[src/rtl/axis_frame_sink.sv]
// ---------------------------------------------------------------------------
// axis_frame_sink
// AXI-Stream slave endpoint that terminates a time-tag stream. Every frame is
// reduced to one statistics record (beat count, byte count from tkeep, tuser
// of the first beat, keep/length error flags) presented on a valid/ready side
// channel. Running frame and error counters are kept alongside.
//
// Ports
//   clk, rst           single rising-edge clock, async active-high reset
//   enable             0 holds s_axis_tready low (stream stalls, state kept)
//   s_axis_*           AXI-Stream slave (tdata is not stored)
//   stat_valid/ready   record handshake
//   stat_words         beats in frame, saturates at MAX_WORDS+1
//   stat_bytes         sum of set tkeep bits, saturating
//   stat_user          tuser of the first beat
//   stat_err_keep      illegal tkeep seen somewhere in the frame
//   stat_err_len       frame ran past MAX_WORDS beats
//   frame_count        frames completed (wraps)
//   error_count        frames with any error flag (wraps)
// ---------------------------------------------------------------------------
module axis_frame_sink #(
  parameter int DATA_WIDTH = 64,
  parameter int USER_WIDTH = 32,
  parameter int KEEP_WIDTH = (DATA_WIDTH + 7) / 8,
  parameter int MAX_WORDS  = 1024,
  parameter int CNT_WIDTH  = 32,
  localparam int WORDS_W   = $clog2(MAX_WORDS + 2),
  localparam int BYTES_W   = $clog2(MAX_WORDS * KEEP_WIDTH + 1) + 1
) (
  input  logic                  clk,
  input  logic                  rst,
  input  logic                  enable,
  input  logic                  s_axis_tvalid,
  input  logic [DATA_WIDTH-1:0] s_axis_tdata,
  input  logic [KEEP_WIDTH-1:0] s_axis_tkeep,
  input  logic                  s_axis_tlast,
  input  logic [USER_WIDTH-1:0] s_axis_tuser,
  output logic                  s_axis_tready,
  output logic                  stat_valid,
  input  logic                  stat_ready,
  output logic [WORDS_W-1:0]    stat_words,
  output logic [BYTES_W-1:0]    stat_bytes,
  output logic [USER_WIDTH-1:0] stat_user,
  output logic                  stat_err_keep,
  output logic                  stat_err_len,
  output logic [CNT_WIDTH-1:0]  frame_count,
  output logic [CNT_WIDTH-1:0]  error_count
);

  localparam logic [1:0] ST_IDLE  = 2'd0;
  localparam logic [1:0] ST_FRAME = 2'd1;
  localparam logic [1:0] ST_OVF   = 2'd2;

  localparam logic [WORDS_W-1:0]   WORDS_ONE = {{(WORDS_W-1){1'b0}}, 1'b1};
  localparam logic [WORDS_W-1:0]   WORDS_SAT = WORDS_W'(MAX_WORDS + 32'd1);
  localparam logic [CNT_WIDTH-1:0] CNT_ONE   = {{(CNT_WIDTH-1){1'b0}}, 1'b1};

  // Number of set byte enables in one beat.
  function automatic logic [BYTES_W-1:0] keep_popcount(input logic [KEEP_WIDTH-1:0] k);
    logic [BYTES_W-1:0] n;
    n = '0;
    for (int i = 0; i < KEEP_WIDTH; i++) begin
      n = n + {{(BYTES_W-1){1'b0}}, k[i]};
    end
    return n;
  endfunction

  // Non-last beats must be full; the last beat must be a nonzero run of ones
  // starting at byte 0 (k & (k+1) is zero only for such runs, incl. all ones).
  function automatic logic keep_illegal(input logic [KEEP_WIDTH-1:0] k, input logic last);
    logic [KEEP_WIDTH-1:0] k_inc;
    k_inc = k + {{(KEEP_WIDTH-1){1'b0}}, 1'b1};
    if (last) begin
      return (k == '0) || ((k & k_inc) != '0);
    end else begin
      return (k != '1);
    end
  endfunction

  logic [1:0]            state_r;
  logic [WORDS_W-1:0]    words_r;
  logic [BYTES_W-1:0]    bytes_r;
  logic [USER_WIDTH-1:0] user_r;
  logic                  err_keep_r;
  logic                  err_len_r;

  logic [1:0]            nxt_state_s;
  logic [WORDS_W-1:0]    nxt_words_s;
  logic [BYTES_W-1:0]    nxt_bytes_s;
  logic [USER_WIDTH-1:0] nxt_user_s;
  logic                  nxt_err_keep_s;
  logic                  nxt_err_len_s;
  logic                  emit_s;

  logic                  accept_s;
  logic [BYTES_W-1:0]    beat_bytes_s;
  logic                  beat_bad_s;
  logic [BYTES_W:0]      bytes_sum_s;
  logic [BYTES_W-1:0]    bytes_sat_s;
  logic                  unused_s;

  // tready only looks at enable and the record slot, never at tvalid.
  assign s_axis_tready = ~rst & enable & (~stat_valid | stat_ready);
  assign accept_s      = s_axis_tvalid & s_axis_tready;
  assign beat_bytes_s  = keep_popcount(s_axis_tkeep);
  assign beat_bad_s    = keep_illegal(s_axis_tkeep, s_axis_tlast);
  assign bytes_sum_s   = {1'b0, bytes_r} + {1'b0, beat_bytes_s};
  assign bytes_sat_s   = bytes_sum_s[BYTES_W] ? {BYTES_W{1'b1}} : bytes_sum_s[BYTES_W-1:0];
  assign unused_s      = ^{s_axis_tdata, 1'b0};

  // Next-state / accumulator update for one accepted beat.
  always_comb begin
    nxt_state_s    = state_r;
    nxt_words_s    = words_r;
    nxt_bytes_s    = bytes_r;
    nxt_user_s     = user_r;
    nxt_err_keep_s = err_keep_r;
    nxt_err_len_s  = err_len_r;
    emit_s         = 1'b0;
    if (accept_s) begin
      case (state_r)
        ST_IDLE: begin
          nxt_words_s    = WORDS_ONE;
          nxt_bytes_s    = beat_bytes_s;
          nxt_user_s     = s_axis_tuser;
          nxt_err_keep_s = beat_bad_s;
          nxt_err_len_s  = 1'b0;
          if (s_axis_tlast) begin
            emit_s      = 1'b1;
            nxt_state_s = ST_IDLE;
          end else begin
            nxt_state_s = ST_FRAME;
          end
        end
        ST_FRAME: begin
          nxt_words_s    = words_r + WORDS_ONE;
          nxt_bytes_s    = bytes_sat_s;
          nxt_err_keep_s = err_keep_r | beat_bad_s;
          if (nxt_words_s == WORDS_SAT) begin
            nxt_err_len_s = 1'b1;
            nxt_state_s   = ST_OVF;
          end else begin
            nxt_state_s   = ST_FRAME;
          end
          // A tlast on the overflowing beat closes the frame directly.
          if (s_axis_tlast) begin
            emit_s      = 1'b1;
            nxt_state_s = ST_IDLE;
          end else begin
            emit_s      = 1'b0;
          end
        end
        ST_OVF: begin
          // words and bytes stay frozen at their saturated values
          nxt_err_keep_s = err_keep_r | beat_bad_s;
          if (s_axis_tlast) begin
            emit_s      = 1'b1;
            nxt_state_s = ST_IDLE;
          end else begin
            nxt_state_s = ST_OVF;
          end
        end
        default: begin
          nxt_state_s = ST_IDLE;
        end
      endcase
    end else begin
      emit_s = 1'b0;
    end
  end

  // Frame accumulator and FSM registers; reset discards any partial frame.
  always_ff @(posedge clk or posedge rst) begin
    if (rst) begin
      state_r    <= ST_IDLE;
      words_r    <= '0;
      bytes_r    <= '0;
      user_r     <= '0;
      err_keep_r <= 1'b0;
      err_len_r  <= 1'b0;
    end else begin
      state_r    <= nxt_state_s;
      words_r    <= nxt_words_s;
      bytes_r    <= nxt_bytes_s;
      user_r     <= nxt_user_s;
      err_keep_r <= nxt_err_keep_s;
      err_len_r  <= nxt_err_len_s;
    end
  end

  // Record slot and counters. A new record can only arrive when the slot is
  // empty or being consumed this cycle (tready guarantees it), so loading
  // over a consumed record keeps stat_valid high without a bubble.
  always_ff @(posedge clk or posedge rst) begin
    if (rst) begin
      stat_valid    <= 1'b0;
      stat_words    <= '0;
      stat_bytes    <= '0;
      stat_user     <= '0;
      stat_err_keep <= 1'b0;
      stat_err_len  <= 1'b0;
      frame_count   <= '0;
      error_count   <= '0;
    end else if (emit_s) begin
      stat_valid    <= 1'b1;
      stat_words    <= nxt_words_s;
      stat_bytes    <= nxt_bytes_s;
      stat_user     <= nxt_user_s;
      stat_err_keep <= nxt_err_keep_s;
      stat_err_len  <= nxt_err_len_s;
      frame_count   <= frame_count + CNT_ONE;
      if (nxt_err_keep_s | nxt_err_len_s) begin
        error_count <= error_count + CNT_ONE;
      end else begin
        error_count <= error_count;
      end
    end else if (stat_ready) begin
      stat_valid    <= 1'b0;
    end else begin
      stat_valid    <= stat_valid;
    end
  end

endmodule

[config.mk]
export PLATFORM = asap7
export DESIGN_NAME = axis_frame_sink
export DESIGN_NICKNAME = d
export VERILOG_FILES = /design/src/rtl/axis_frame_sink.sv
export SDC_FILE = /design/constraint.sdc
export NUM_CORES = 1
export LEC_CHECK = 0
export ABC_AREA = 1
export CORE_MARGIN = 2
export CORE_UTILIZATION = 35
export CORNER = BC
export CTS_CLUSTER_SIZE = 12
export DETAILED_ROUTE_END_ITERATION = 7
export DONT_BUFFER_PORTS = 1
export SLEW_MARGIN = 25
export SYNTH_ARGS = -nofsm -noshare
export SYNTH_HDL_FRONTEND = slang
export SYNTH_SLANG_ARGS = --single-unit
[constraint.sdc]
# times in ps, capacitances in fF
create_clock -name clk -period 780 [get_ports clk]
set_clock_uncertainty 20 [all_clocks]
set_input_delay 117 -clock clk [delete_from_list [all_inputs] [get_ports clk]]
set_output_delay 117 -clock clk [all_outputs]
set_load 10 [all_outputs]
==> metrics.md, run 1 <==
| Metric | Value |
|---|---|
| Register area share after synthesis | between 40% and 50% |
| Total Wirelength | between 3000 and 4000 µm |
| Hold buffers post-CTS | 0 |
| Row cnt | 75 |
| GRT overflow | 0 |
| Cts repair resizes | 0 |
| Crit path launch | s_axis_tkeep[1] |
| Rel. slew slack | between 30% and 40% |
| Status | complete, no violations |
| Hold path cells | 1 |
| Post-synthesis async set-or-reset flop share | 100% |
| Hpwl dp | between 2000 and 2500 µm |
| Share of post-route cells with drive strength above 1 | about 12% |
| CTS tree | done |
| Starting DRT DRC Count | about 160 |
| FF-to-FF End | error_count[0] |
| Drt pass-1 iters | 3 |
| Die footprint | 602 µm² |
| Syn avg cell area | roughly 0.14 µm² |
| Startpoint Class | primary input |
| Fin worst setup slack | between 200 and 250 ps |
| Area Growth Syn to Fin | 11.1% |
| Main combinational cell family by area after synthesis | simple AND/OR/NAND/NOR gates |
| Sequential power share | approximately 37% |
| Switching Share | between 40 and 50% |
| Final setup viols | 0 |
| Largest net degree at the start of global routing | between 100 and 150 |
| Internal power | around 0.65 mW |
| Worst vdd ir | 2.49 mV |
| CTS H-tree lvls | 4 |
| Storage cell area | about 71 µm² |
| Drc violations | 0 |
| Leakage power | about 76 nW |
| All-Layer GR Usage | 6.10% |
| Worst setup EP type | register |
| Complex-gate fraction of the synthesized area | a little over an eighth |
| Initial Utilization | between 30 and 40% |
| Dpl ws | between 150 and 200 ps |
| CTS max path bufs | 2 |
| MaxCap Viol Count | 0 |
| Root Buffer | BUFx4 |
| IO Pins | between 200 and 250 |
| Simple-gate portion of the synthesized area | between 20 and 25% |
| Adder-Cell Fraction of Synth Area | 0.919% |
| Final hold violations | 0 |
| Worst r2r path cells | 10 |
| End point of the worst hold path | frame_count[4] |
| Multi-input combinational cell area | 65.4 µm² |
| Worst slew pin tran | 218 ps |
| Worst EP arrival | between 500 and 600 ps |
| Antenna diode count | 0 |
| CTS Buf Count | 17 |
| Routability Congestion | approximately 0.53 |
| Number of global-route vias before repair | about 8300 |
| Reg-to-Reg Start | stat_valid |
| Cell Area, Synth | around 150 µm² |
| XOR/XNOR Fraction of Synth Area | 7.71% |
| Mapped Cells | 1045 |
| Clock transition at path regs | around 14 ps |
| Avg WL per Cell | around 2.2 µm |
| Worst-path maximum fanout | 10 |
| PwrDens | 6770 nW/µm² |
| Final min period | approximately 550 ps |
| Req. time, crit path | 816 ps |
| Top FF cell, synth | DFFASRHQNx1 |
| Die Wd | 24.5 µm |
| RSZ-0062 raised after global routing | no |
| Nets | roughly 1300 |
| Power share of the clock group | 27.8% |
| Tot Pwr | roughly 1.1 mW |
| ANT nets after route | 0 |
| Most frequent cells in the layout | 187 x DFFASRHQNx1, 187 x TIEHIx1, 185 x INVx1 |
| Setup TNS | 0 ps |
| NetSw | 0.456 mW |
| CP Class | in -> reg |
| Via density | about 6.6 |
| Port-buffer cells | 0 |
| Vias | about 9000 |
| Max Fclk | 1.81 GHz |
| Post-CTS Repair Setup Buffers | 0 |
| Clock insertion delay at the later pin of the skew report | 66 ps |
| Fill count | 2027 |
| YS warnings | 1 |
| Synth unique cells | 36 |
| Max Slew Vio Count | 0 |
| Global-route wire length before repair | roughly 4700 µm |
| Worst min-delay path class | reg -> reg |
| Synth Register Bits | between 150 and 200 |
| Hold_sp | frame_count[4] |
| Die height | 24.5 µm |
| Setup slack, reg-to-reg | between 200 and 300 ps |
| Fin crit share | a little under three quarters |
| Clock Sinks | 187 |
| Core area | ~410 µm² |
| Gate power share | 35.3% |
metal layers:
layer | routed length, µm | vias to the layer above | track usage [%]
M2 | 1170 | 5220 | 13.4
M1 | - | 3392 | -
M4 | 265 | 146 | 2.43
M7 | 0 | - | 0
M6 | 0 | 0 | 0
M5 | 180 | 0 | 2.75
M3 | 1390 | 415 | 11.5
through the flow:
stage	std cells	utilization, %	hold WS [ps]	instance area (µm²)
3_3_place_gp	1348	38.1	19.4	158
2_1_floorplan	1231	-	18.1	156
5_1_grt	1382	39.6	20.8	164
6_report	1382	39.6	19.6	164
3_5_place_dp	1348	38.1	19.6	158
4_1_cts	1380	39.4	19.9	163
worst max path at each step:
stage | endpoint | slack, ps | cells past startpoint
6_report | stat_bytes[5] | 226 | 19
5_1_grt | stat_bytes[4] | 205 | 19
4_1_cts | stat_bytes[4] | 226 | 19
3_5_place_dp | stat_bytes[5] | 159 | 19
3_3_place_gp | stat_bytes[4] | 163 | 19
2_1_floorplan | error_count[4] | 191 | 13
sequential cells by signal, indices dropped and copies added (netlist names):
register,flops
stat_valid,1
err_keep_r,1
state_r,2
stat_err_keep,1
words_r,11
err_len_r,1
bytes_r,15
stat_err_len,1
error_count,32
stat_bytes,15
stat_user,32
user_r,32
frame_count,32
stat_words,11
critical path, cell delays in order:
cell and delay, ps:
INVx1 9, FAx1 47, FAx1 43, INVx1 13, FAx1 52, OR2x2 26, FAx1 57, FAx1 45
MAJx2 25, NAND2x1 12, NAND2x1 18, INVx2 11, NAND2x1 15, INVx2 15, NAND2x2 28, OAI21x1 15
AOI21x1 10, INVx1 11, AO21x1 17
logic make-up after synthesis:
kind of cell	Yosys count
simple gates	353
buf+inv	230
compound gates	196
flops	187
other cells	1
fa+ha+maj	7
xor+xnor	71
final cells by class:
| class | count | share of cell area, % |
|---|---|---|
| sequential | 187 | 43.2 |
| clock inverter | 6 | 0.347 |
| tie | 187 | 4.99 |
| multi-input combinational | 627 | 39.9 |
| clock buffer | 26 | 2.91 |
| timing repair buffer | 9 | 0.836 |
| inverter | 190 | 5.13 |
| tap | 150 | 2.67 |
Yosys cell counts (2+ instances only):
library cell	n	area share [%]
AND2x2	19	1.1
AND3x1	34	2.0
AND4x1	18	1.2
AND5x1	5	0.40
AO21x1	101	6.0
AO22x1	5	0.44
AO32x1	4	0.32
AOI21x1	29	2.3
BUFx2	37	1.8
BUFx3	3	0.18
DFFASRHQNx1	187	48
FAx1	6	0.83
INVx1	186	5.5
INVx2	4	0.16
NAND2x1	111	6.6
NAND3x1	4	0.43
NOR2x1	146	8.7
NOR2x2	2	0.20
NOR3x1	3	0.33
OA21x2	7	0.48
OAI21x1	41	3.2
OAI22x1	5	0.49
OR4x1	5	0.35
OR5x1	2	0.16
XNOR2x2	3	0.33
XOR2x2	68	7.4
power by group through the flow:
stage	sequential (mW)	clock, mW	combinational (mW)
2_1_floorplan	0.413	0	0.369
3_3_place_gp	0.415	0	0.391
3_5_place_dp	0.416	0	0.393
4_1_cts	0.410	0.317	0.394
5_1_grt	0.413	0.326	0.409
6_report	0.409	0.309	0.392
(Power assumes the default switching activity.)
==> run 2, diff against run 1 <==
==> constraint.sdc (replaced) <==
# times in ps, capacitances in fF
create_clock -name clk -period 470 [get_ports clk]
set_clock_uncertainty 20 [all_clocks]
set_input_delay 70.5 -clock clk [delete_from_list [all_inputs] [get_ports clk]]
set_output_delay 70.5 -clock clk [all_outputs]
set_load 10 [all_outputs]
==> run 2 against run 1 <==
  * Register-to-register slack lost 200 ps
  * Via count is 3.0% higher
  * Wire length is 3.8% higher
  * Clock power rose by 66%
  * Core utilization increased by 1.8 points
  * Critical path depth unchanged
  * Combinational power grew 83%
  * Critical path type unchanged
  * Power increased by 72%
  * Sequential share of layout area is 1.9 points lower
  * First-iteration DRC count did not move
==> metrics.md, run 2 (synthesized netlist as in run 1, its figures left out) <==
| Metric | Value |
|---|---|
| Status | complete, no violations (unchanged) |
| CTS tree | done (unchanged) |
| Area Growth Syn to Fin | 16.2% (was 11.1%) |
| Max Fclk | 2.23 GHz |
| Avg WL per Cell | 2.13 µm (was 2.18 µm) |
| NetSw | 0.788 mW (was 0.456 mW) |
| CP Class | in -> reg (unchanged) |
| Fin crit share | a little over nine tenths |
| CTS Buf Count | 17 (unchanged) |
| GRT overflow | 0 (unchanged) |
| Final setup viols | 0 (unchanged) |
| Switching Share | 41.3% (was 41.1%) |
| Port-buffer cells | 0 (unchanged) |
| Final cell count without fillers | 1469 (was 1382) |
| Cts repair resizes | 0 (unchanged) |
| Worst min-delay path class | in -> async (was reg -> reg) |
| Setup TNS | 0 ps (unchanged) |
| Total Wirelength | 3130 µm (was 3010 µm) |
| Drc violations | 0 (unchanged) |
| CP max-delay cell | FAx1 (unchanged) |
| Via density | 6.43 (was 6.64) |
| Die height | 24.5 µm (unchanged) |
| Die Wd | 24.5 µm (unchanged) |
| Tot Pwr | 1.91 mW (was 1.11 mW) |
| Slowest cell delay on critical path | 50 ps (was 57 ps) |
| Share of post-route cells with drive strength above 1 | 18.7% (was 12.4%) |
| Worst slew pin tran | 193 ps (was 218 ps) |
| Critical path buffers and inverters | 5 (unchanged) |
| Cell mode on critical path | FAx1 (unchanged) |
| FF-to-FF End | error_count[5] (was error_count[0]) |
| Storage cell area | 70.9 µm² (unchanged) |
| Leakage power | 81.4 nW (was 76.2 nW) |
| Rel. slew slack | 39.6% (was 31.8%) |
| CTS H-tree lvls | 4 (unchanged) |
| All-Layer GR Usage | 6.32% (was 6.10%) |
| IO Pins | 236 (unchanged) |
| Largest net degree at the start of global routing | 119 (was 110) |
| Global-route wire length before repair | 4890 µm (was 4700 µm) |
| Top Family by Delay on Critical Path | adder cells (unchanged) |
| Worst vdd ir | 5.00 mV (was 2.49 mV) |
| Setup slack, reg-to-reg | 91 ps (was 295 ps) |
| Worst EP arrival | 474 ps (was 590 ps) |
| Fill count | 2041 (was 2027) |
| Hold buffers post-CTS | 71 (was 0) |
| ANT nets after route | 0 (unchanged) |
| Starting DRT DRC Count | 164 (unchanged) |
| Max Slew Vio Count | 0 (unchanged) |
| Routability Congestion | 0.542 (was 0.535) |
| CTS max path bufs | 2 (unchanged) |
| Min Hold Slack | 6.14 ps (was 19.6 ps) |
| Die footprint | 602 µm² (unchanged) |
| Internal power | 1.12 mW (was 0.654 mW) |
| Final hold violations | 0 (unchanged) |
| Core area | 414 µm² (unchanged) |
| Most frequent cells in the layout | 187 x DFFASRHQNx1, 187 x TIEHIx1, 182 x INVx1 (was 187 x DFFASRHQNx1, 187 x TIEHIx1, 185 x INVx1) |
| Nets | 1422 (was 1335) |
| Drt pass-1 iters | 4 (was 3) |
| Worst-path maximum fanout | 2 (was 10) |
| Root Buffer | BUFx4 (unchanged) |
| Power share of the clock group | 26.9% (was 27.8%) |
| Worst r2r path cells | 13 (was 10) |
| Number of global-route vias before repair | 8716 (was 8277) |
| Worst setup EP type | register (unchanged) |
| Clock Sinks | 187 (unchanged) |
| Core Util, Final | 41.4% (was 39.6%) |
| Final min period | between 400 and 500 ps |
| Sequential power share | 35.6% (was 36.9%) |
| Hpwl dp | 2270 µm (was 2210 µm) |
| Vias | 9444 (was 9173) |
| MaxCap Viol Count | 0 (unchanged) |
| Clock transition at path regs | 15 ps (was 14 ps) |
| Gate power share | 37.5% (was 35.3%) |
| Startpoint Class | primary input (unchanged) |
| Ordered cell list for the critical path | INVx8 -> FAx1 -> FAx1 -> INVx1 -> FAx1 -> OR2x2 -> FAx1 -> FAx1 -> MAJx2 -> NAND2x2 -> NAND2x2 -> INVx2 -> BUFx6f -> NAND2x1 -> NOR2x1 -> OAI21x1 -> AOI21x1 -> INVx1 -> AO21x1 (was INVx1 -> FAx1 -> FAx1 -> INVx1 -> FAx1 -> OR2x2 -> FAx1 -> FAx1 -> MAJx2 -> NAND2x1 -> NAND2x1 -> INVx2 -> NAND2x1 -> INVx2 -> NAND2x2 -> OAI21x1 -> AOI21x1 -> INVx1 -> AO21x1) |
| Multi-input combinational cell area | 65.6 µm² (was 65.4 µm²) |
| RSZ-0062 raised after global routing | no (unchanged) |
| Req. time, crit path | 497 ps (was 816 ps) |
| DP Cell Count | 1366 (was 1348) |
| Post-CTS Repair Setup Buffers | 0 (unchanged) |
| Initial Utilization | 35.6% (unchanged) |
| Clock insertion delay at the later pin of the skew report | 67 ps (was 66 ps) |
| Reg-to-Reg Start | words_r[0] (was stat_valid) |
| Antenna diode count | 0 (unchanged) |
| Row cnt | 75 (unchanged) |
| PwrDens | 11100 nW/µm² (was 6770 nW/µm²) |
-- run 2: cell types whose count changed in the layout (fill, tap and decap cells not counted), moves of 3 or more --
cell | before | now
INVx1 | 185 | 182
INVx3 | 1 | 4
NAND2x1 | 111 | 108
BUFx3 | 5 | 19
NAND2x2 | 1 | 4
BUFx2 | 4 | 72
BUFx6f | 2 | 6
-- run 2: cell type report --
cell class | count | share of cell area, %
sequential | 187 | 41.3
multi-input combinational | 627 | 38.2
inverter | 190 | 5.16
tie | 187 | 4.77
timing repair buffer | 96 | 4.50
clock buffer | 23 | 2.58
tap | 150 | 2.55
clock inverter | 9 | 0.892
-- run 2: through the flow --
| stage | worst slack (ps) | area, µm² |
|---|---|---|
| after floorplan | -33.0 | 156 |
| after global placement | -31.4 | 160 |
| after detailed placement | -43.2 | 160 |
| after CTS | 22.1 | 172 |
| after global routing | 9.72 | 172 |
| final | 22.5 | 172 |
-- run 2: per-layer routing --
metal  GRT usage [%]  part of all wire, %  vias to the layer above  wire [µm]
M4              2.22                  8.3                      141        259
M2              14.1                   40                     5316       1240
M5              2.78                  5.8                        0        181
M1                 -                    -                     3566          -
M6                 0                    0                        0          0
M7                 0                    0                        -          0
M3              12.0                   46                      421       1450
-- run 2: power by group through the flow --
stage                     Sequential (mW)  Clock [mW]  Combinational (mW)
after floorplan                     0.684           0               0.618
after global placement              0.690           0               0.679
after detailed placement            0.691           0               0.682
after CTS                           0.681       0.526               0.723
after global routing                0.686       0.544               0.750
final                               0.680       0.513               0.717
-- run 2: worst max path at each step --
stage | slack (ps) | to | start | depth (start not counted)
after CTS | 22 | stat_bytes[12] | s_axis_tkeep[3] | 19
final | 22 | stat_bytes[12] | s_axis_tkeep[1] | 19
after detailed placement | -43 | stat_bytes[12] | s_axis_tkeep[3] | 19
after floorplan | -33 | stat_bytes[4] | s_axis_tkeep[1] | 19
after global routing | 10 | stat_bytes[12] | s_axis_tkeep[0] | 19
after global placement | -31 | stat_bytes[12] | s_axis_tkeep[0] | 19
-- run 2: worst reg2reg max path, stage delays in order, from the launching register on --
cell and delay (ps):
DFFASRHQNx1 56, NOR2x2 23, NAND3x2 24, NOR3x1 21
NAND3x1 19, NOR2x1 15, XOR2x2 28, NOR2x1 13
NAND2x1 17, OAI21x1 12, AOI21x1 48, BUFx3 46
NAND2x1 10, NAND2x1 10
